## src/rtl/game_sequencer_if.sv

```systemverilog
// Signal bundle between the game sequencer and its surroundings (video timing,
// ball engine, buttons, score display).
interface game_sequencer_if;
    logic       i_VSync;
    logic       i_Start;
    logic       i_Miss_Left;
    logic       i_Miss_Right;
    logic       o_Ball_Enable;
    logic       o_Ball_Reset;
    logic       o_Serve_Dir;
    logic [3:0] o_Score_Left;
    logic [3:0] o_Score_Right;
    logic       o_Game_Over;
    logic [2:0] o_State;
    logic       o_Frame_Tick;

    modport master (
        output i_VSync, i_Start, i_Miss_Left, i_Miss_Right,
        input  o_Ball_Enable, o_Ball_Reset, o_Serve_Dir, o_Score_Left,
        input  o_Score_Right, o_Game_Over, o_State, o_Frame_Tick
    );

    modport slave (
        input  i_VSync, i_Start, i_Miss_Left, i_Miss_Right,
        output o_Ball_Enable, o_Ball_Reset, o_Serve_Dir, o_Score_Left,
        output o_Score_Right, o_Game_Over, o_State, o_Frame_Tick
    );
endinterface

```

## src/rtl/game_sequencer.sv

```systemverilog
// Pong-style game flow: idle, serve hold, play, point pause and game over,
// paced by frame ticks taken from the falling edge of VSync.
module game_sequencer #(
    parameter int SERVE_FRAMES  = 60,
    parameter int SCORED_FRAMES = 90,
    parameter int WIN_SCORE     = 9
) (
    input  logic              i_Clk,
    input  logic              i_Rst,
    game_sequencer_if.slave   bus
);
    typedef enum logic [2:0] {
        IDLE   = 3'd0,
        SERVE  = 3'd1,
        PLAY   = 3'd2,
        SCORED = 3'd3,
        OVER   = 3'd4
    } state_t;

    localparam logic [7:0] SERVE_N  = 8'(SERVE_FRAMES);
    localparam logic [7:0] SCORED_N = 8'(SCORED_FRAMES);
    localparam logic [3:0] WIN_N    = 4'(WIN_SCORE);

    // Output mode word: {ball_enable, ball_reset, game_over}
    function automatic logic [2:0] mode_of(input state_t s);
        case (s)
            PLAY:    return 3'b100;
            OVER:    return 3'b011;
            default: return 3'b010;
        endcase
    endfunction

    function automatic logic [3:0] sat_inc(input logic [3:0] s);
        return (s == 4'hF) ? s : s + 4'd1;
    endfunction

    state_t     state;
    logic [2:0] mode;
    logic [7:0] cnt;
    logic [3:0] score_l;
    logic [3:0] score_r;
    logic       serve_dir;
    logic       vsync_p1;
    logic       start_p1;
    logic       start_armed;
    logic       tick_p1;
    logic       frame_tick;
    logic       start_ev;

    // A button still held when reset releases stays disarmed until it is let go.
    assign frame_tick = vsync_p1 & ~bus.i_VSync;
    assign start_ev   = bus.i_Start & ~start_p1 & start_armed;

    always_ff @(posedge i_Clk) begin
        if (i_Rst) begin
            state       <= IDLE;
            mode        <= mode_of(IDLE);
            cnt         <= 8'd0;
            score_l     <= 4'd0;
            score_r     <= 4'd0;
            serve_dir   <= 1'b0;
            vsync_p1    <= 1'b1;
            start_p1    <= 1'b0;
            start_armed <= ~bus.i_Start;
            tick_p1     <= 1'b0;
        end else begin
            vsync_p1 <= bus.i_VSync;
            start_p1 <= bus.i_Start;
            tick_p1  <= frame_tick;
            if (!bus.i_Start) start_armed <= 1'b1;

            case (state)
                IDLE: begin
                    if (start_ev) begin
                        score_l   <= 4'd0;
                        score_r   <= 4'd0;
                        serve_dir <= 1'b0;
                        cnt       <= 8'd0;
                        state     <= SERVE;
                        mode      <= mode_of(SERVE);
                    end
                end
                SERVE: begin
                    if (frame_tick) begin
                        if (cnt + 8'd1 == SERVE_N) begin
                            cnt   <= 8'd0;
                            state <= PLAY;
                            mode  <= mode_of(PLAY);
                        end else begin
                            cnt <= cnt + 8'd1;
                        end
                    end
                end
                PLAY: begin
                    // Simultaneous misses are a void rally: re-serve the other way.
                    if (bus.i_Miss_Left && bus.i_Miss_Right) begin
                        serve_dir <= ~serve_dir;
                        cnt       <= 8'd0;
                        state     <= SERVE;
                        mode      <= mode_of(SERVE);
                    end else if (bus.i_Miss_Left) begin
                        score_r   <= sat_inc(score_r);
                        serve_dir <= 1'b0;
                        cnt       <= 8'd0;
                        state     <= SCORED;
                        mode      <= mode_of(SCORED);
                    end else if (bus.i_Miss_Right) begin
                        score_l   <= sat_inc(score_l);
                        serve_dir <= 1'b1;
                        cnt       <= 8'd0;
                        state     <= SCORED;
                        mode      <= mode_of(SCORED);
                    end
                end
                SCORED: begin
                    if (frame_tick) begin
                        if (cnt + 8'd1 == SCORED_N) begin
                            cnt <= 8'd0;
                            if (score_l == WIN_N || score_r == WIN_N) begin
                                state <= OVER;
                                mode  <= mode_of(OVER);
                            end else begin
                                state <= SERVE;
                                mode  <= mode_of(SERVE);
                            end
                        end else begin
                            cnt <= cnt + 8'd1;
                        end
                    end
                end
                OVER: begin
                    if (start_ev) begin
                        score_l <= 4'd0;
                        score_r <= 4'd0;
                        cnt     <= 8'd0;
                        state   <= SERVE;
                        mode    <= mode_of(SERVE);
                    end
                end
                default: begin
                    state <= IDLE;
                    mode  <= mode_of(IDLE);
                end
            endcase
        end
    end

    assign bus.o_Ball_Enable = mode[2];
    assign bus.o_Ball_Reset  = mode[1];
    assign bus.o_Game_Over   = mode[0];
    assign bus.o_Serve_Dir   = serve_dir;
    assign bus.o_Score_Left  = score_l;
    assign bus.o_Score_Right = score_r;
    assign bus.o_State       = state;
    assign bus.o_Frame_Tick  = tick_p1;
endmodule

```

## src/flat_wrapper.sv

```systemverilog
// flat-port wrapper written by rule: the top's interface ports become plain ports
module game_sequencer_flat 
#(
    parameter int SERVE_FRAMES  = 60,
    parameter int SCORED_FRAMES = 90,
    parameter int WIN_SCORE     = 9
)
  (i_Clk, i_Rst, bus_i_VSync, bus_i_Start, bus_i_Miss_Left, bus_i_Miss_Right, bus_o_Ball_Enable, bus_o_Ball_Reset, bus_o_Serve_Dir, bus_o_Score_Left, bus_o_Score_Right, bus_o_Game_Over, bus_o_State, bus_o_Frame_Tick);
  game_sequencer_if bus_i ();
  input  logic i_Clk;
  input  logic i_Rst;
  input wire logic [$bits(bus_i.i_VSync)-1:0] bus_i_VSync;
  input wire logic [$bits(bus_i.i_Start)-1:0] bus_i_Start;
  input wire logic [$bits(bus_i.i_Miss_Left)-1:0] bus_i_Miss_Left;
  input wire logic [$bits(bus_i.i_Miss_Right)-1:0] bus_i_Miss_Right;
  output wire logic [$bits(bus_i.o_Ball_Enable)-1:0] bus_o_Ball_Enable;
  output wire logic [$bits(bus_i.o_Ball_Reset)-1:0] bus_o_Ball_Reset;
  output wire logic [$bits(bus_i.o_Serve_Dir)-1:0] bus_o_Serve_Dir;
  output wire logic [$bits(bus_i.o_Score_Left)-1:0] bus_o_Score_Left;
  output wire logic [$bits(bus_i.o_Score_Right)-1:0] bus_o_Score_Right;
  output wire logic [$bits(bus_i.o_Game_Over)-1:0] bus_o_Game_Over;
  output wire logic [$bits(bus_i.o_State)-1:0] bus_o_State;
  output wire logic [$bits(bus_i.o_Frame_Tick)-1:0] bus_o_Frame_Tick;
  assign bus_i.i_VSync = bus_i_VSync;
  assign bus_i.i_Start = bus_i_Start;
  assign bus_i.i_Miss_Left = bus_i_Miss_Left;
  assign bus_i.i_Miss_Right = bus_i_Miss_Right;
  assign bus_o_Ball_Enable = bus_i.o_Ball_Enable;
  assign bus_o_Ball_Reset = bus_i.o_Ball_Reset;
  assign bus_o_Serve_Dir = bus_i.o_Serve_Dir;
  assign bus_o_Score_Left = bus_i.o_Score_Left;
  assign bus_o_Score_Right = bus_i.o_Score_Right;
  assign bus_o_Game_Over = bus_i.o_Game_Over;
  assign bus_o_State = bus_i.o_State;
  assign bus_o_Frame_Tick = bus_i.o_Frame_Tick;
  game_sequencer #(.SERVE_FRAMES(SERVE_FRAMES), .SCORED_FRAMES(SCORED_FRAMES), .WIN_SCORE(WIN_SCORE)) u_core (.i_Clk(i_Clk), .i_Rst(i_Rst), .bus(bus_i));
endmodule
```

## config.mk

```make
export PLATFORM = asap7
export DESIGN_NAME = game_sequencer_flat
export DESIGN_NICKNAME = d
export VERILOG_FILES = /design/src/rtl/game_sequencer_if.sv /design/src/rtl/game_sequencer.sv /design/src/flat_wrapper.sv
export SDC_FILE = /design/constraint.sdc
export NUM_CORES = 1
export LEC_CHECK = 0
export BUFFER_PORTS_ARGS = -buffer_cell BUFx2_ASAP7_75t_R
export CORE_AREA = 0.5 0.5 6.6 8
export CORNER = BC
export DETAILED_ROUTE_END_ITERATION = 12
export DIE_AREA = 0 0 7.1 8.5
export GPL_TIMING_DRIVEN = 1
export PLACE_DENSITY = 0.85
export SLEW_MARGIN = 20
export SYNTH_ARGS = -nofsm -noshare
export SYNTH_HDL_FRONTEND = slang
export SYNTH_SLANG_ARGS = --single-unit
```

## constraint.sdc

```tcl
# times in ps, capacitances in fF
create_clock -name i_Clk -period 330 [get_ports i_Clk]
set_input_delay 16.5 -clock i_Clk [delete_from_list [all_inputs] [get_ports i_Clk]]
set_output_delay 16.5 -clock i_Clk [all_outputs]
set_load 2 [all_outputs]
```

## asap7_excerpts/config.mk

```make
# From asap7/config.mk (excerpt)
# A value set with ?= is a default, which the design's own settings replace.
export DONT_USE_CELLS          = *x1p*_ASAP7* *xp*_ASAP7*
export DONT_USE_CELLS          += SDF* ICG*
export IO_PLACER_H             ?= M4
export IO_PLACER_V             ?= M5
export PLACE_DENSITY ?= 0.60
export MIN_ROUTING_LAYER       ?= M2
export MIN_CLK_ROUTING_LAYER   ?= M4
export MAX_ROUTING_LAYER       ?= M7
```

## asap7_excerpts/tech.lef

```lef
# From asap7/lef/asap7_tech_1x_201209.lef (excerpt)
LAYER M1
  TYPE ROUTING ;
  DIRECTION VERTICAL ;
  PITCH 0.036 ;
  WIDTH 0.018 ;
END M1
LAYER M2
  TYPE ROUTING ;
  DIRECTION HORIZONTAL ;
  WIDTH 0.018 ;
  PITCH 0.045 0.036 ;
END M2
LAYER M3
  TYPE ROUTING ;
  DIRECTION VERTICAL ;
  PITCH 0.036 ;
  WIDTH 0.018 ;
END M3
LAYER M4
  TYPE ROUTING ;
  DIRECTION HORIZONTAL ;
  PITCH 0.048 ;
  WIDTH 0.024 ;
END M4
LAYER M5
  TYPE ROUTING ;
  DIRECTION VERTICAL ;
  PITCH 0.048 ;
  WIDTH 0.024 ;
END M5
LAYER M6
  TYPE ROUTING ;
  DIRECTION HORIZONTAL ;
  PITCH 0.064 ;
  WIDTH 0.032 ;
END M6
LAYER M7
  TYPE ROUTING ;
  DIRECTION VERTICAL ;
  PITCH 0.064 ;
  WIDTH 0.032 ;
  TYPE ROUTING ;
  DIRECTION VERTICAL ;
END M7
# From asap7/lef/asap7sc7p5t_28_R_1x_220121a.lef (excerpt)
SITE asap7sc7p5t
  CLASS CORE ;
  SIZE 0.054 BY 0.270 ;
END asap7sc7p5t
```

## asap7_excerpts/setRC.tcl

```tcl
# From asap7/setRC.tcl (excerpt)
# kohm/um and fF/um, for estimates until the routed wires are extracted.
set_layer_rc -layer M2 -resistance 4.62311E-02 -capacitance 1.84542E-01
set_layer_rc -layer M3 -resistance 3.63251E-02 -capacitance 1.53955E-01
set_layer_rc -layer M4 -resistance 2.03083E-02 -capacitance 1.89434E-01
set_layer_rc -layer M5 -resistance 1.93005E-02 -capacitance 1.71593E-01
set_layer_rc -layer M6 -resistance 1.18619E-02 -capacitance 1.76146E-01
set_layer_rc -layer M7 -resistance 1.25311E-02 -capacitance 1.47030E-01
set_wire_rc -signal -resistance 3.23151E-02 -capacitance 1.73323E-01
set_wire_rc -clock -resistance 5.13971E-02 -capacitance 1.44549E-01
```

## asap7_excerpts/cells.lib

```liberty
/* Parts of the Liberty data used for synthesis and timing (excerpt, values as in the source).
   Cells: for some kinds of gate, the type with the most instances after synthesis (run 1). It also
   covers part of the worst setup path after synthesis (run 1). Some of that path's arcs have their
   delay table, with only the index points near the path's slews and loads. Where several tables fit
   an arc's edges, the slowest sets its delay; tables that set no delay on this path are left out.
   The other tables are samples, cut to their first index points. All files have the units and
   conditions of the first. Other cells, attributes and tables are omitted. */
/* asap7/lib/NLDM/asap7sc7p5t_AO_RVT_FF_nldm_211120.lib.gz */
library (asap7sc7p5t_AO_RVT_FF_nldm_211120) {
  delay_model : table_lookup;
  capacitive_load_unit (1,ff);
  leakage_power_unit : "1pW";
  time_unit : "1ps";
  voltage_unit : "1V";
  nom_temperature : 0;
  nom_voltage : 0.77;
  operating_conditions (PVT_0P77V_0C) {
    process : 1;
    temperature : 0;
    voltage : 0.77;
  }
  lu_table_template (delay_template_7x7_x1) {
    variable_1 : input_net_transition;
    variable_2 : total_output_net_capacitance;
  }
  cell (AO31x2_ASAP7_75t_R) {
    area : 0.23328;
    pin (Y) {
      direction : output;
      function : "(A1 * A2 * A3) + (B)";
      max_capacitance : 92.16;
      timing () {
        related_pin : "B";
        timing_sense : positive_unate;
        timing_type : combinational;
        when : "(A1 * A2 * !A3)";
        cell_rise (delay_template_7x7_x1) {
          index_1 ("10, 20");
          index_2 ("1.44, 2.88");
          values ( \
            "18.7222, 21.4982", \
            "21.6374, 24.4709" \
          );
        }
      }
    }
    pin (A1) {
      direction : input;
      capacitance : 1.23661;
      rise_capacitance : 1.22024;
      fall_capacitance : 1.23661;
    }
    pin (A2) {
      direction : input;
      capacitance : 1.15767;
      rise_capacitance : 1.15767;
      fall_capacitance : 1.15603;
    }
    pin (A3) {
      direction : input;
      capacitance : 1.1476;
      rise_capacitance : 1.1476;
      fall_capacitance : 1.14603;
    }
    pin (B) {
      direction : input;
      capacitance : 0.995971;
      rise_capacitance : 0.995971;
      fall_capacitance : 0.99529;
    }
  }
}
/* asap7/lib/NLDM/asap7sc7p5t_INVBUF_RVT_FF_nldm_220122.lib.gz */
library (asap7sc7p5t_INVBUF_RVT_FF_nldm_211120) {
  lu_table_template (delay_template_7x7_x1) {
    variable_1 : input_net_transition;
    variable_2 : total_output_net_capacitance;
  }
  cell (BUFx3_ASAP7_75t_R) {
    area : 0.08748;
    pin (Y) {
      direction : output;
      function : "A";
      max_capacitance : 92.16;
      timing () {
        related_pin : "A";
        timing_sense : positive_unate;
        timing_type : combinational;
        cell_rise (delay_template_7x7_x1) {
          index_1 ("5, 10, 20");
          index_2 ("5.76, 11.52");
          values ( \
            "16.1685, 21.4832", \
            "17.6644, 22.9715", \
            "20.3944, 25.6585" \
          );
        }
      }
    }
    pin (A) {
      direction : input;
      capacitance : 0.693513;
      rise_capacitance : 0.693366;
      fall_capacitance : 0.693513;
    }
  }
  cell (INVx1_ASAP7_75t_R) {
    area : 0.04374;
    leakage_power () {
      value : 32.6162;
    }
    pin (Y) {
      direction : output;
      function : "!A";
      max_capacitance : 46.08;
    }
    pin (A) {
      direction : input;
      capacitance : 0.683716;
      rise_capacitance : 0.683678;
      fall_capacitance : 0.683716;
    }
  }
}
/* asap7/lib/NLDM/asap7sc7p5t_OA_RVT_FF_nldm_211120.lib.gz */
library (asap7sc7p5t_OA_RVT_FF_nldm_211120) {
  lu_table_template (delay_template_7x7_x1) {
    variable_1 : input_net_transition;
    variable_2 : total_output_net_capacitance;
  }
  cell (OA211x2_ASAP7_75t_R) {
    area : 0.11664;
    pin (Y) {
      direction : output;
      function : "(A1 * B * C) + (A2 * B * C)";
      max_capacitance : 92.16;
      timing () {
        related_pin : "A1";
        timing_sense : positive_unate;
        timing_type : combinational;
        cell_rise (delay_template_7x7_x1) {
          index_1 ("10, 20");
          index_2 ("1.44, 2.88");
          values ( \
            "20.7787, 23.5675", \
            "23.5121, 26.3686" \
          );
        }
      }
    }
    pin (A1) {
      direction : input;
      capacitance : 0.541166;
      rise_capacitance : 0.536639;
      fall_capacitance : 0.541166;
    }
    pin (A2) {
      direction : input;
      capacitance : 0.570419;
      rise_capacitance : 0.570067;
      fall_capacitance : 0.570419;
    }
    pin (B) {
      direction : input;
      capacitance : 0.437017;
      rise_capacitance : 0.437017;
      fall_capacitance : 0.430291;
    }
    pin (C) {
      direction : input;
      capacitance : 0.447261;
      rise_capacitance : 0.447261;
      fall_capacitance : 0.439142;
    }
  }
}
/* asap7/lib/NLDM/asap7sc7p5t_SIMPLE_RVT_FF_nldm_211120.lib.gz */
library (asap7sc7p5t_SIMPLE_RVT_FF_nldm_250407) {
  lu_table_template (delay_template_7x7) {
    variable_1 : input_net_transition;
    variable_2 : total_output_net_capacitance;
  }
  cell (AND2x2_ASAP7_75t_R) {
    area : 0.08748;
    cell_leakage_power : 91.3895;
    leakage_power () {
      value : 91.3895;
    }
    pin (Y) {
      direction : output;
      function : "(A * B)";
      max_capacitance : 92.16;
      timing () {
        related_pin : "A";
        timing_sense : positive_unate;
        timing_type : combinational;
        cell_rise (delay_template_7x7) {
          index_1 ("40, 80");
          index_2 ("2.88, 5.76, 11.52");
          values ( \
            "22.4671, 26.8813, 34.9042", \
            "25.939, 30.4172, 38.4643" \
          );
        }
      }
    }
    pin (A) {
      direction : input;
      capacitance : 0.565527;
      rise_capacitance : 0.565527;
      fall_capacitance : 0.554236;
    }
    pin (B) {
      direction : input;
      capacitance : 0.577011;
      rise_capacitance : 0.576139;
      fall_capacitance : 0.577011;
    }
  }
  cell (AND4x1_ASAP7_75t_R) {
    area : 0.10206;
    pin (Y) {
      direction : output;
      function : "(A * B * C * D)";
      max_capacitance : 46.08;
      timing () {
        related_pin : "D";
        timing_sense : positive_unate;
        timing_type : combinational;
        cell_rise (delay_template_7x7) {
          index_1 ("10, 20");
          index_2 ("2.88, 5.76");
          values ( \
            "29.858, 38.2563", \
            "30.894, 39.2961" \
          );
        }
      }
    }
    pin (A) {
      direction : input;
      capacitance : 0.65759;
      rise_capacitance : 0.656388;
      fall_capacitance : 0.65759;
    }
    pin (B) {
      direction : input;
      capacitance : 0.613859;
      rise_capacitance : 0.613859;
      fall_capacitance : 0.603316;
    }
    pin (C) {
      direction : input;
      capacitance : 0.612111;
      rise_capacitance : 0.612111;
      fall_capacitance : 0.600632;
    }
    pin (D) {
      direction : input;
      capacitance : 0.630056;
      rise_capacitance : 0.630056;
      fall_capacitance : 0.617848;
    }
  }
  cell (OR3x1_ASAP7_75t_R) {
    area : 0.08748;
    pin (Y) {
      direction : output;
      function : "(A) + (B) + (C)";
      max_capacitance : 46.08;
      timing () {
        related_pin : "A";
        timing_sense : positive_unate;
        timing_type : combinational;
        cell_rise (delay_template_7x7) {
          index_1 ("10, 20, 40");
          index_2 ("0.72, 1.44");
          values ( \
            "11.3922, 13.4754", \
            "13.3136, 15.4268", \
            "15.6893, 17.8332" \
          );
        }
      }
    }
    pin (A) {
      direction : input;
      capacitance : 0.653695;
      rise_capacitance : 0.653695;
      fall_capacitance : 0.652467;
    }
    pin (B) {
      direction : input;
      capacitance : 0.613187;
      rise_capacitance : 0.60146;
      fall_capacitance : 0.613187;
    }
    pin (C) {
      direction : input;
      capacitance : 0.646268;
      rise_capacitance : 0.633163;
      fall_capacitance : 0.646268;
    }
  }
}
/* asap7/lib/NLDM/asap7sc7p5t_SEQ_RVT_FF_nldm_220123.lib */
library (asap7sc7p5t_SEQ_RVT_FF_nldm_220123) {
  lu_table_template (delay_template_7x7) {
    variable_1 : input_net_transition;
    variable_2 : total_output_net_capacitance;
  }
  power_lut_template (passive_power_template_7x1) {
    variable_1 : input_transition_time;
  }
  cell (DFFHQNx1_ASAP7_75t_R) {
    area : 0.2916;
    leakage_power () {
      value : 150.698;
    }
    pin (QN) {
      direction : output;
      function : "IQN";
      max_capacitance : 46.08;
      timing () {
        related_pin : "CLK";
        timing_sense : non_unate;
        timing_type : rising_edge;
        cell_rise (delay_template_7x7) {
          index_1 ("5, 10");
          index_2 ("2.88, 5.76");
          values ( \
            "42.5329, 51.6495", \
            "44.0722, 53.2093" \
          );
        }
      }
    }
    pin (CLK) {
      direction : input;
      capacitance : 0.52201;
      rise_capacitance : 0.517449;
      fall_capacitance : 0.52201;
      internal_power () {
        when : "(!D * !QN)";
        fall_power (passive_power_template_7x1) {
          index_1 ("5, 10");
          values ( \
            "0.729938, 0.724046" \
          );
        }
      }
    }
    pin (D) {
      direction : input;
      capacitance : 0.62135;
      rise_capacitance : 0.62135;
      fall_capacitance : 0.619256;
    }
    ff (IQN,IQNN) {
      clocked_on : "CLK";
      next_state : "!D";
    }
  }
}
```

---- Cells and area after synthesis (run 1), for the excerpt's cell types ----
instances and area
  cell                           count  area of all instances (µm²)
  INVx1                          30     1.312
  DFFHQNx1                       26     7.582
  AND2x2                         18     1.575
  OR3x1                          14     1.225
  OA211x2                        8      0.933
  AND4x1                         7      0.714
  AO31x2                         2      0.467
  BUFx3                          1      0.087
  types not in the excerpt (23)  92     9.783
  all cells                      198    23.678

---- Worst setup path after synthesis (run 1), arc by arc ----
Ideal clock, no wire load.
launch
  path kind ............................... reg-to-reg
  clock arrival at the launching flip-flop .. 0.0 ps
arcs
  cell      arc        transitions   input transition (ps)  output load (fF)  cell delay (ps)
  DFFHQNx1  CLK -> QN  rise -> rise  0.0                    5.42              49.0
  AND2x2    A -> Y     rise -> rise  40.1                   4.38              24.8
  AND4x1    D -> Y     rise -> rise  17.5                   3.80              33.3
  OR3x1     A -> Y     rise -> rise  28.2                   0.69              14.2
  BUFx3     A -> Y     rise -> rise  7.2                    6.65              17.6
  AO31x2    B -> Y     rise -> rise  16.4                   2.31              22.3
  OA211x2   A1 -> Y    rise -> rise  12.4                   0.62              19.8
end of the path
  data arrival time ....................... 181.1 ps
  data required time ...................... 314.8 ps
  setup slack ............................. 133.7 ps

==> impl_metrics.ini, run 1 <==
[placement]
port_buffers = 21
gp_congestion = 0.4834
hpwl_um = 313.8
placed_area_sq_um = 26.35

[cts]
cts_root_buffer = BUFx2
cts_buffers = 3
cts_htree_levels = 1
cts.path.max_buffers = 2
cts-resized-gates = 0
cts.clk_slew.worst_paths_ps = 32
cts_tree = built
cts_sinks = 26
clock_latency_ps = 38

[synth]
yosysTopAreaCell = DFFHQNx1
synth_top_cell_area_share_pct = 32.02
netlist_instances = 198
syn-num-nets = 204
yosysUniqueCellTypes = 31
ys_seq_area_share_pct = 32.02
yosys_warnings = 1
yosys-top-cells-area = DFFHQNx1, AND2x2, INVx1
ys_ff_latch = 26
syn-cell-area_sq_um = 23.68
syn_avg_cell_area_sq_um = 0.1196

[global_route]
grt_pass1_wl_um = 702
grt_pass1_vias = 1694
grt.total_usage_pct = 9.298
grt_overflow_total = 0
grt_max_degree = 20

[timing]
max-slew-margin-rel_pct = 70.55
post-route-period-util_pct = 74.35
fmax_mhz = 4076
fin_tns_setup_ps = 0
rsz0062_at_grt = false
setup_viol = 0
skew_ps = 3.475
report.final.slew_viol_count = 0
whs_ps = 3.705
report.final.hold_viol_count = 0
worstMarginPinSlew_ps = 94.25
period_needed_ps = 245.4

[setup_path]
crit_chain = INVx1, AND4x1, OR3x1, AO31x2, OA211x2
startpoint_type = register
critPathRequiredTime_ps = 360
worst-path-buf-inv = 1
r2r_end = u_core.bus.o_State[0]$_SDFFE_PP0P_
crit_arrival_ps = 275
path_class = reg -> reg
cp-end-kind = register
crit_fanout = 12
critPathTopFamily = simple AND/OR/NAND/NOR gates
ff2ff_path_depth = 5
regToRegSetupSlack_ps = 85
critPathMaxStageDelay_ps = 65
r2r_start = u_core.bus.o_State[1]$_SDFFE_PP0P_
crit_slowest_cell = DFFHQNx1

[detailed_routing]
drc = 0
drtIter0Drc = 24
dr.pass1.iters = 2
wire_per_inst_um = 1.538
vias_per_cell = 6.604
drt_wl_total_um = 420
ant_nets = 0
num_vias = 1803

[floorplanning]
die_height_um = 8.500
io_pins = 22
num_rows = 27
coreArea_sq_um = 44.09
die_w_um = 7.100
start_util_pct = 53.70
die_area_sq_um = 60.35

[cells_and_area]
drive_above_1_share_pct = 35.62
fin_area_sq_um = 26.78
antenna_cells = 0
final_util_pct = 60.75
fin_nets = 227
syn2layout_area_growth_pct = 13.12

[power]
vdd_ir_drop_max_mv = 2.432
pwr_density_cell_nw_per_um2 = 12770
p_leak_nw = 16.71
pwr-share-comb_pct = 43.2
power.switching_w = 0.0001342
clkPwrFrac_pct = 14.0
sw_frac_of_total_pct = 39.21
sequentialPowerShare_pct = 42.8
p_int_w = 0.0002079
finalPower_w = 0.0003421

[hold_path]
min_path_type = in -> reg
min_path_cells = 3
whs_endpoint = u_core.start_p1$_SDFF_PP0_
worst_hold_startpoint = bus_i_Start

[flow_run]
maxCapViolCount = 0

[run_status]
status = complete, no violations
## power by group through the flow
stage	clock (W)	combinational, W	sequential (W)
floorplan	0	0.000140	0.000144
global placement	0	0.000146	0.000151
detailed placement	0	0.000147	0.000151
CTS	0.0000483	0.000148	0.000146
global route	0.0000516	0.000154	0.000147
finish	0.0000479	0.000148	0.000146
## state kept, by name, indices dropped and copies added (netlist names)
| signal | cells |
|---|---|
| u_core.start_p1 | 1 |
| u_core.bus.o_Score_Right | 4 |
| u_core.bus.o_State | 3 |
| u_core.cnt | 8 |
| u_core.mode | 2 |
| u_core.vsync_p1 | 1 |
| u_core.start_armed | 1 |
| u_core.bus.o_Serve_Dir | 1 |
| u_core.bus.o_Score_Left | 4 |
| u_core.bus.o_Frame_Tick | 1 |
## logic make-up after synthesis
| family | share of synthesized area [%] |
|---|---|
| buffers and inverters | 8.128 |
| XOR/XNOR | 2.032 |
| AO/OA/AOI/OAI | 22.23 |
| flip-flops | 32.02 |
| AND/OR/NAND/NOR | 35.59 |
## how the worst max path moves through the flow
stage                                             startpoint                                 end  slack, ps  cells past startpoint
after floorplan           u_core.bus.o_State[0]$_SDFFE_PP0P_  u_core.bus.o_State[0]$_SDFFE_PP0P_        134                      6
after global placement    u_core.bus.o_State[1]$_SDFFE_PP0P_  u_core.bus.o_State[0]$_SDFFE_PP0P_         89                      5
after detailed placement  u_core.bus.o_State[1]$_SDFFE_PP0P_  u_core.bus.o_State[1]$_SDFFE_PP0P_         85                      5
after CTS                 u_core.bus.o_State[1]$_SDFFE_PP0P_  u_core.bus.o_State[0]$_SDFFE_PP0P_         86                      5
after global routing      u_core.bus.o_State[1]$_SDFFE_PP0P_  u_core.bus.o_State[0]$_SDFFE_PP0P_         77                      5
final                     u_core.bus.o_State[1]$_SDFFE_PP0P_  u_core.bus.o_State[0]$_SDFFE_PP0P_         85                      5
## final cells by class
type	instances	area, sq um
tap	54	1.575
sequential	26	7.582
fill	250	17.31
timing repair buffer	25	1.837
clock buffer	3	0.2187
inverter	31	1.400
multi-input combinational	134	14.17
## stage by stage
stage / worst slack, ps / instances
after detailed placement: 85.20 / 267
after CTS: 85.70 / 273
after global placement: 89.05 / 267
final: 84.65 / 273
after global routing: 77.05 / 273
after floorplan: 133.7 / 198
## worst reg2reg max path, stage by stage (launching register included)
cell and delay (ps):
DFFHQNx1 65, INVx1 47, AND4x1 43, OR3x1 33, AO31x2 30, OA211x2 20
## repair_timing
item                      in CTS  in global routing
hold buffers                   3                  0
setup buffers                  0                  0
hold endpoints to repair      10                  0
## routing by layer
metal  wire length (um)  global-route usage [%]
M2                  160                   19.34
M3                  225                   20.40
M4                   23                   1.547
M5                   11                   3.417
M6                    0                       0
M7                    0                       0
## synth_stat cells (all sizes together)
library cell / n
AND4: 7
OAI22: 2
NOR2: 13
AO33: 1
BUF: 7
INV: 31
AND5: 3
AND2: 18
OA31: 4
OR5: 2
XNOR2: 3
AO21: 8
AO32: 3
OR3: 14
OR2: 6
OA22: 1
OA21: 5
NAND3: 1
OA211: 8
OAI21: 2
AO31: 2
DFFHQN: 26
OR4: 10
NOR3: 1
NAND2: 7
AOI22: 1
AND3: 8
AOI21: 4
## placed cells by master, fill, tap and decap left out
cell / count
BUFx3: 1
OR4x2: 1
INVx1: 30
NAND3x1: 1
AO32x1: 3
AO31x2: 2
AND5x1: 3
AND2x2: 18
OAI22x1: 2
AND3x1: 8
OR5x1: 2
XNOR2x2: 3
NAND2x1: 7
BUFx2: 27
AOI21x1: 4
OA211x2: 8
OR3x1: 14
OA22x2: 1
AO21x1: 8
INVx4: 1
NOR3x1: 1
OA31x2: 4
AO33x2: 1
AND4x1: 7
OA21x2: 5
OR4x1: 9
DFFHQNx1: 26
OR2x2: 6
NOR2x1: 13
AOI22x1: 1
OAI21x1: 2
No activity file was read; power rests on OpenSTA's default activity.
==> inputs of run 2 (changes only) <==
==> constraint.sdc (replaced) <==
# times in ps, capacitances in fF
create_clock -name i_Clk -period 230 [get_ports i_Clk]
set_input_delay 11.5 -clock i_Clk [delete_from_list [all_inputs] [get_ports i_Clk]]
set_output_delay 11.5 -clock i_Clk [all_outputs]
set_load 2 [all_outputs]
==> run 2 against run 1 <==
Maximum frequency rose by 17%. Die area stayed put. First-iteration DRC count is 71% higher. Sequential share of layout area fell by 0.33 points. Total power up 47%. Register-to-register slack worse by 65 ps. Largest power group unchanged.
==> impl_metrics.ini, run 2 (synthesis results as in run 1) <==
[floorplanning]
die_height_um = 8.500
start_util_pct = 53.70
coreArea_sq_um = 44.09
num_rows = 27
die_w_um = 7.100
die_area_sq_um = 60.35
io_pins = 22

[timing]
rsz0062_at_grt = false
report.final.slew_viol_count = 0
fmax_mhz = 4760
report.final.hold_viol_count = 0
setup_viol = 0
period_needed_ps = 210.1
max-slew-margin-rel_pct = 71.65
skew_ps = 3.786
post-route-period-util_pct = 91.35
worstMarginPinSlew_ps = 90.71
fin_tns_setup_ps = 0

[placement]
hpwl_um = 322.4
gp_congestion = 0.5066
placed_area_sq_um = 26.52
place_inst = 269
port_buffers = 21

[detailed_routing]
wire_per_inst_um = 1.531
num_vias = 1840
vias_per_cell = 6.643
drc = 0
dr.pass1.iters = 3
drt_wl_total_um = 424
ant_nets = 0
dr_wl_m4_um = 22
drtIter0Drc = 41
wl_m2_um = 156
wl_m3_um = 232

[global_route]
grt_pass1_vias = 1770
grt_max_degree = 20
grt.total_usage_pct = 9.663
grt_pass1_wl_um = 734
grt_overflow_total = 0

[setup_path]
critical_path.startpoint = u_core.bus.o_State[0]$_SDFFE_PP0P_
crit_chain = AND2x2, AND4x1, OR3x1, AO31x2, OA211x2
crit_slowest_cell = DFFHQNx1
r2r_start = u_core.bus.o_State[0]$_SDFFE_PP0P_
path_class = reg -> reg
critPathMaxStageDelay_ps = 58
critPathRequiredTime_ps = 261
crit_arrival_ps = 241
startpoint_type = register
cp-end-kind = register
crit_fanout = 7

[cts]
cts_root_buffer = BUFx2
cts.clk_slew.worst_paths_ps = 32
cts-resized-gates = 0
cts.path.max_buffers = 2
cts_buffers = 3
clock_latency_ps = 37
cts_htree_levels = 1
cts_sinks = 26
post-cts-setup-buffers = 0
cts_tree = built

[hold_path]
min_path_type = in -> reg
worst_hold_startpoint = bus_i_Miss_Right

[cells_and_area]
most-common-layout-cells = INVx1, BUFx2, DFFHQNx1, AND2x2, OR3x1
mostFrequentLayoutCell = INVx1
final_cells = 277
fin_area_sq_um = 27.10
drive_above_1_share_pct = 36.77
antenna_cells = 0
syn2layout_area_growth_pct = 14.47
fin_nets = 231
largest_reg_flops = 8
largest_register = u_core.cnt

[run_status]
status = complete, no violations

[power]
p_leak_nw = 16.99
vdd_ir_drop_max_mv = 5.304
pwr_density_cell_nw_per_um2 = 18550

[flow_run]
maxCapViolCount = 0
## run 2: changes by cell type in the layout (fill, tap and decap cells not counted)
| cell | before | now |
|---|---|---|
| BUFx3 | 1 | 3 |
| BUFx2 | 27 | 29 |
## run 2: metrics by stage
step	power [W]	setup slack, ps	utilization (%)	hold slack, ps
after floorplan	0.0004072	33.68	-	13.65
after global placement	0.0004362	23.15	60.15	29.47
after detailed placement	0.0004372	20.37	60.15	29.42
final	0.0005027	19.90	61.47	0.4479
after CTS	0.0005035	20.21	61.47	0.8420
after global routing	0.0005165	15.16	61.47	1.050
## run 2: cell type report
class | count | area, sq um
multi-input combinational | 134 | 14.17
tap | 54 | 1.575
fill | 257 | 16.99
timing repair buffer | 29 | 2.158
sequential | 26 | 7.582
clock buffer | 3 | 0.2187
inverter | 31 | 1.400
## run 2: power by group
group / switching, W / internal, W / total (W)
clock network: 0.0000504 / 0.0000180 / 0.0000685
registers: 0.0000167 / 0.000187 / 0.000204
logic: 0.000129 / 0.000101 / 0.000230
## run 2: path summary, 6_finish.rpt
check | slack [ps] | cells after the start | to
setup / recovery | 20 | 5 | u_core.bus.o_State[0]$_SDFFE_PP0P_
setup reg to reg | 20 | 5 | u_core.bus.o_State[0]$_SDFFE_PP0P_
hold reg to reg | 53 | 2 | u_core.start_armed$_SDFFCE_PN1P_
hold / removal | 0.4 | 3 | u_core.bus.o_Serve_Dir$_SDFFE_PP0P_
## run 2: critical path, delay by kind of cell, from the launching register on
family          cells  cell delay (ps)
compound gates      2               51
flops               1               58
simple gates        3               93
## run 2: routing by layer
layer  track usage (%)  share of wire (%)
M4               1.688                5.2
M6                   0                  0
M5               2.961                3.1
M7                   0                  0
M3               22.33                 55
M2               19.26                 37
## run 2: what timing repair did
item,in CTS,in global routing
endpoints found under the setup margin,0,0
hold buffers,5,0
hold endpoints to repair,10,0
==> inputs of run 3 (changes only) <==
--- a/config.mk
+++ b/config.mk
@@ -6,12 +6,12 @@
 export NUM_CORES = 1
 export LEC_CHECK = 0
 export BUFFER_PORTS_ARGS = -buffer_cell BUFx2_ASAP7_75t_R
-export CORE_AREA = 0.5 0.5 6.6 8
+export CORE_AREA = 0.5 0.5 6.9 8.4
 export CORNER = BC
 export DETAILED_ROUTE_END_ITERATION = 12
-export DIE_AREA = 0 0 7.1 8.5
+export DIE_AREA = 0 0 7.4 8.9
 export GPL_TIMING_DRIVEN = 1
-export PLACE_DENSITY = 0.85
+export PLACE_DENSITY = 0.79
 export SLEW_MARGIN = 20
 export SYNTH_ARGS = -nofsm -noshare
 export SYNTH_HDL_FRONTEND = slang
==> constraint.sdc (replaced) <==
# times in ps, capacitances in fF
create_clock -name i_Clk -period 250 [get_ports i_Clk]
set_input_delay 12.5 -clock i_Clk [delete_from_list [all_inputs] [get_ports i_Clk]]
set_output_delay 12.5 -clock i_Clk [all_outputs]
set_load 2 [all_outputs]
==> run 3 against run 2 <==
Sequential share of layout area about the same. Count of clock-buffer cells in the layout unchanged. Hold slack better by 1.1 ps. Die area is 9.1% higher. Maximum frequency down 0.70%. Wire length increased by 0.94%. First-iteration DRC count is 29% lower. Setup slack better by 19 ps.
==> impl_metrics.ini, run 3 (synthesis results as in run 1) <==
[cts]
cts_htree_levels = 1
cts.clk_slew.worst_paths_ps = 31
cts_root_buffer = BUFx2
clock_latency_ps = 37
cts_buffers = 3
cts_sinks = 26
cts.path.max_buffers = 2
ctsHoldBuffers = 3
cts-resized-gates = 0
post-cts-setup-buffers = 0
cts_tree = built

[setup_path]
path_class = reg -> reg
crit_chain = AND2x2, AND4x1, OR3x1, AO31x2, OA211x2
cp-end-kind = register
crit_arrival_ps = 240
critPathMaxStageDelay_ps = 57
crit_fanout = 7
crit_slowest_cell = DFFHQNx1
startpoint_type = register
critPathRequiredTime_ps = 278
ff2ff_path_depth = 5

[cells_and_area]
fin_nets = 230
most-common-layout-cells = INVx1, BUFx2, DFFHQNx1, AND2x2, OR3x1
drive_above_1_share_pct = 36.49
largest_reg_flops = 8
antenna_cells = 0
fin_area_sq_um = 27.15
syn2layout_area_growth_pct = 14.65
largest_register = u_core.cnt
fillers = 292
mostFrequentLayoutCell = INVx1

[detailed_routing]
dr_wl_m4_um = 26
drt_wl_total_um = 428
wl_m2_um = 158
wire_per_inst_um = 1.529
ant_nets = 0
dr.pass1.iters = 3
wl_m3_um = 234
vias_per_cell = 6.525
drc = 0
drtIter0Drc = 29
num_vias = 1827

[power]
vdd_ir_drop_max_mv = 5.441
pwr_density_cell_nw_per_um2 = 16970
power.switching_w = 0.0001794
finalPower_w = 0.0004607
sw_frac_of_total_pct = 38.94
sequentialPowerShare_pct = 40.8
pwr-share-comb_pct = 45.8
p_int_w = 0.0002813
clkPwrFrac_pct = 13.4
p_leak_nw = 16.95

[floorplanning]
coreArea_sq_um = 49.47
die_height_um = 8.900
io_pins = 22
die_w_um = 7.400
num_rows = 29
die_area_sq_um = 65.86
start_util_pct = 47.86

[timing]
max-slew-margin-rel_pct = 70.80
period_needed_ps = 211.6
report.final.hold_viol_count = 0
setup_viol = 0
worstMarginPinSlew_ps = 93.45
skew_ps = 4.210
post-route-period-util_pct = 84.64
fmax_mhz = 4726
worst_slack_ps = 38.41
rsz0062_at_grt = false
fin_tns_setup_ps = 0
report.final.slew_viol_count = 0

[global_route]
grt.total_usage_pct = 8.859
grt_max_degree = 20
grt_pass1_vias = 1780
grt_pass1_wl_um = 733
grt_overflow_total = 0

[placement]
hpwl_um = 324.4
port_buffers = 21
gp_congestion = 0.5018
dp_slack_ps = 40.81
placed_area_sq_um = 26.64

[flow_run]
maxCapViolCount = 0

[hold_path]
min_path_type = in -> reg
min_path_cells = 3

[run_status]
status = complete, no violations
==> run 3: cell count changes in the layout (fill, tap and decap cells not counted) <==
cell   delta
BUFx2     -1
==> run 3: final timing paths <==
check | slack, ps | from | end
worst max register to register | 38 | u_core.bus.o_State[0]$_SDFFE_PP0P_ | u_core.bus.o_State[1]$_SDFFE_PP0P_
worst max-delay path | 38 | u_core.bus.o_State[0]$_SDFFE_PP0P_ | u_core.bus.o_State[1]$_SDFFE_PP0P_
worst min-delay path | 2 | bus_i_VSync | u_core.vsync_p1$_SDFF_PP1_
worst min register to register | 53 | u_core.start_armed$_SDFFCE_PN1P_ | u_core.start_armed$_SDFFCE_PN1P_
==> run 3: power groups by stage <==
stage                     clock network (W)  logic [W]  registers [W]
after floorplan                           0   0.000184       0.000190
after global placement                    0   0.000208       0.000194
after detailed placement                  0   0.000208       0.000194
after CTS                         0.0000634   0.000210       0.000188
after global routing              0.0000671   0.000220       0.000189
final                             0.0000619   0.000211       0.000188
==> run 3: critical path, delay by kind of cell (launching register included) <==
family,cells,cell delay [ps]
compound gates,2,51
flops,1,57
simple gates,3,93
==> run 3: per-layer routing <==
layer | global-route usage (%) | vias to the layer above | part of all wire, %
M3 | 19.87 | 84 | 55
M2 | 18.82 | 978 | 37
M5 | 2.152 | 0 | 2.1
M1 | - | 745 | -
M7 | 0 | - | 0
M4 | 1.480 | 20 | 6.1
M6 | 0 | 0 | 0
==> run 3: final cells by class <==
cell class | count | area, sq um | share of cell area, %
clock buffers | 3 | 0.2187 | 0.8056
well taps | 58 | 1.691 | 6.230
repair buffers | 28 | 2.085 | 7.680
flip-flops and latches | 26 | 7.582 | 27.93
multi-input cells | 134 | 14.17 | 52.20
inverters | 31 | 1.400 | 5.156
==> run 3: through the flow <==
stage	utilization (%)	instances	hold slack [ps]
floorplan	-	198	14.65
global placement	53.85	273	30.64
detailed placement	53.85	273	30.80
CTS	54.73	279	0.4079
global route	54.88	280	0.06670
finish	54.88	280	1.508
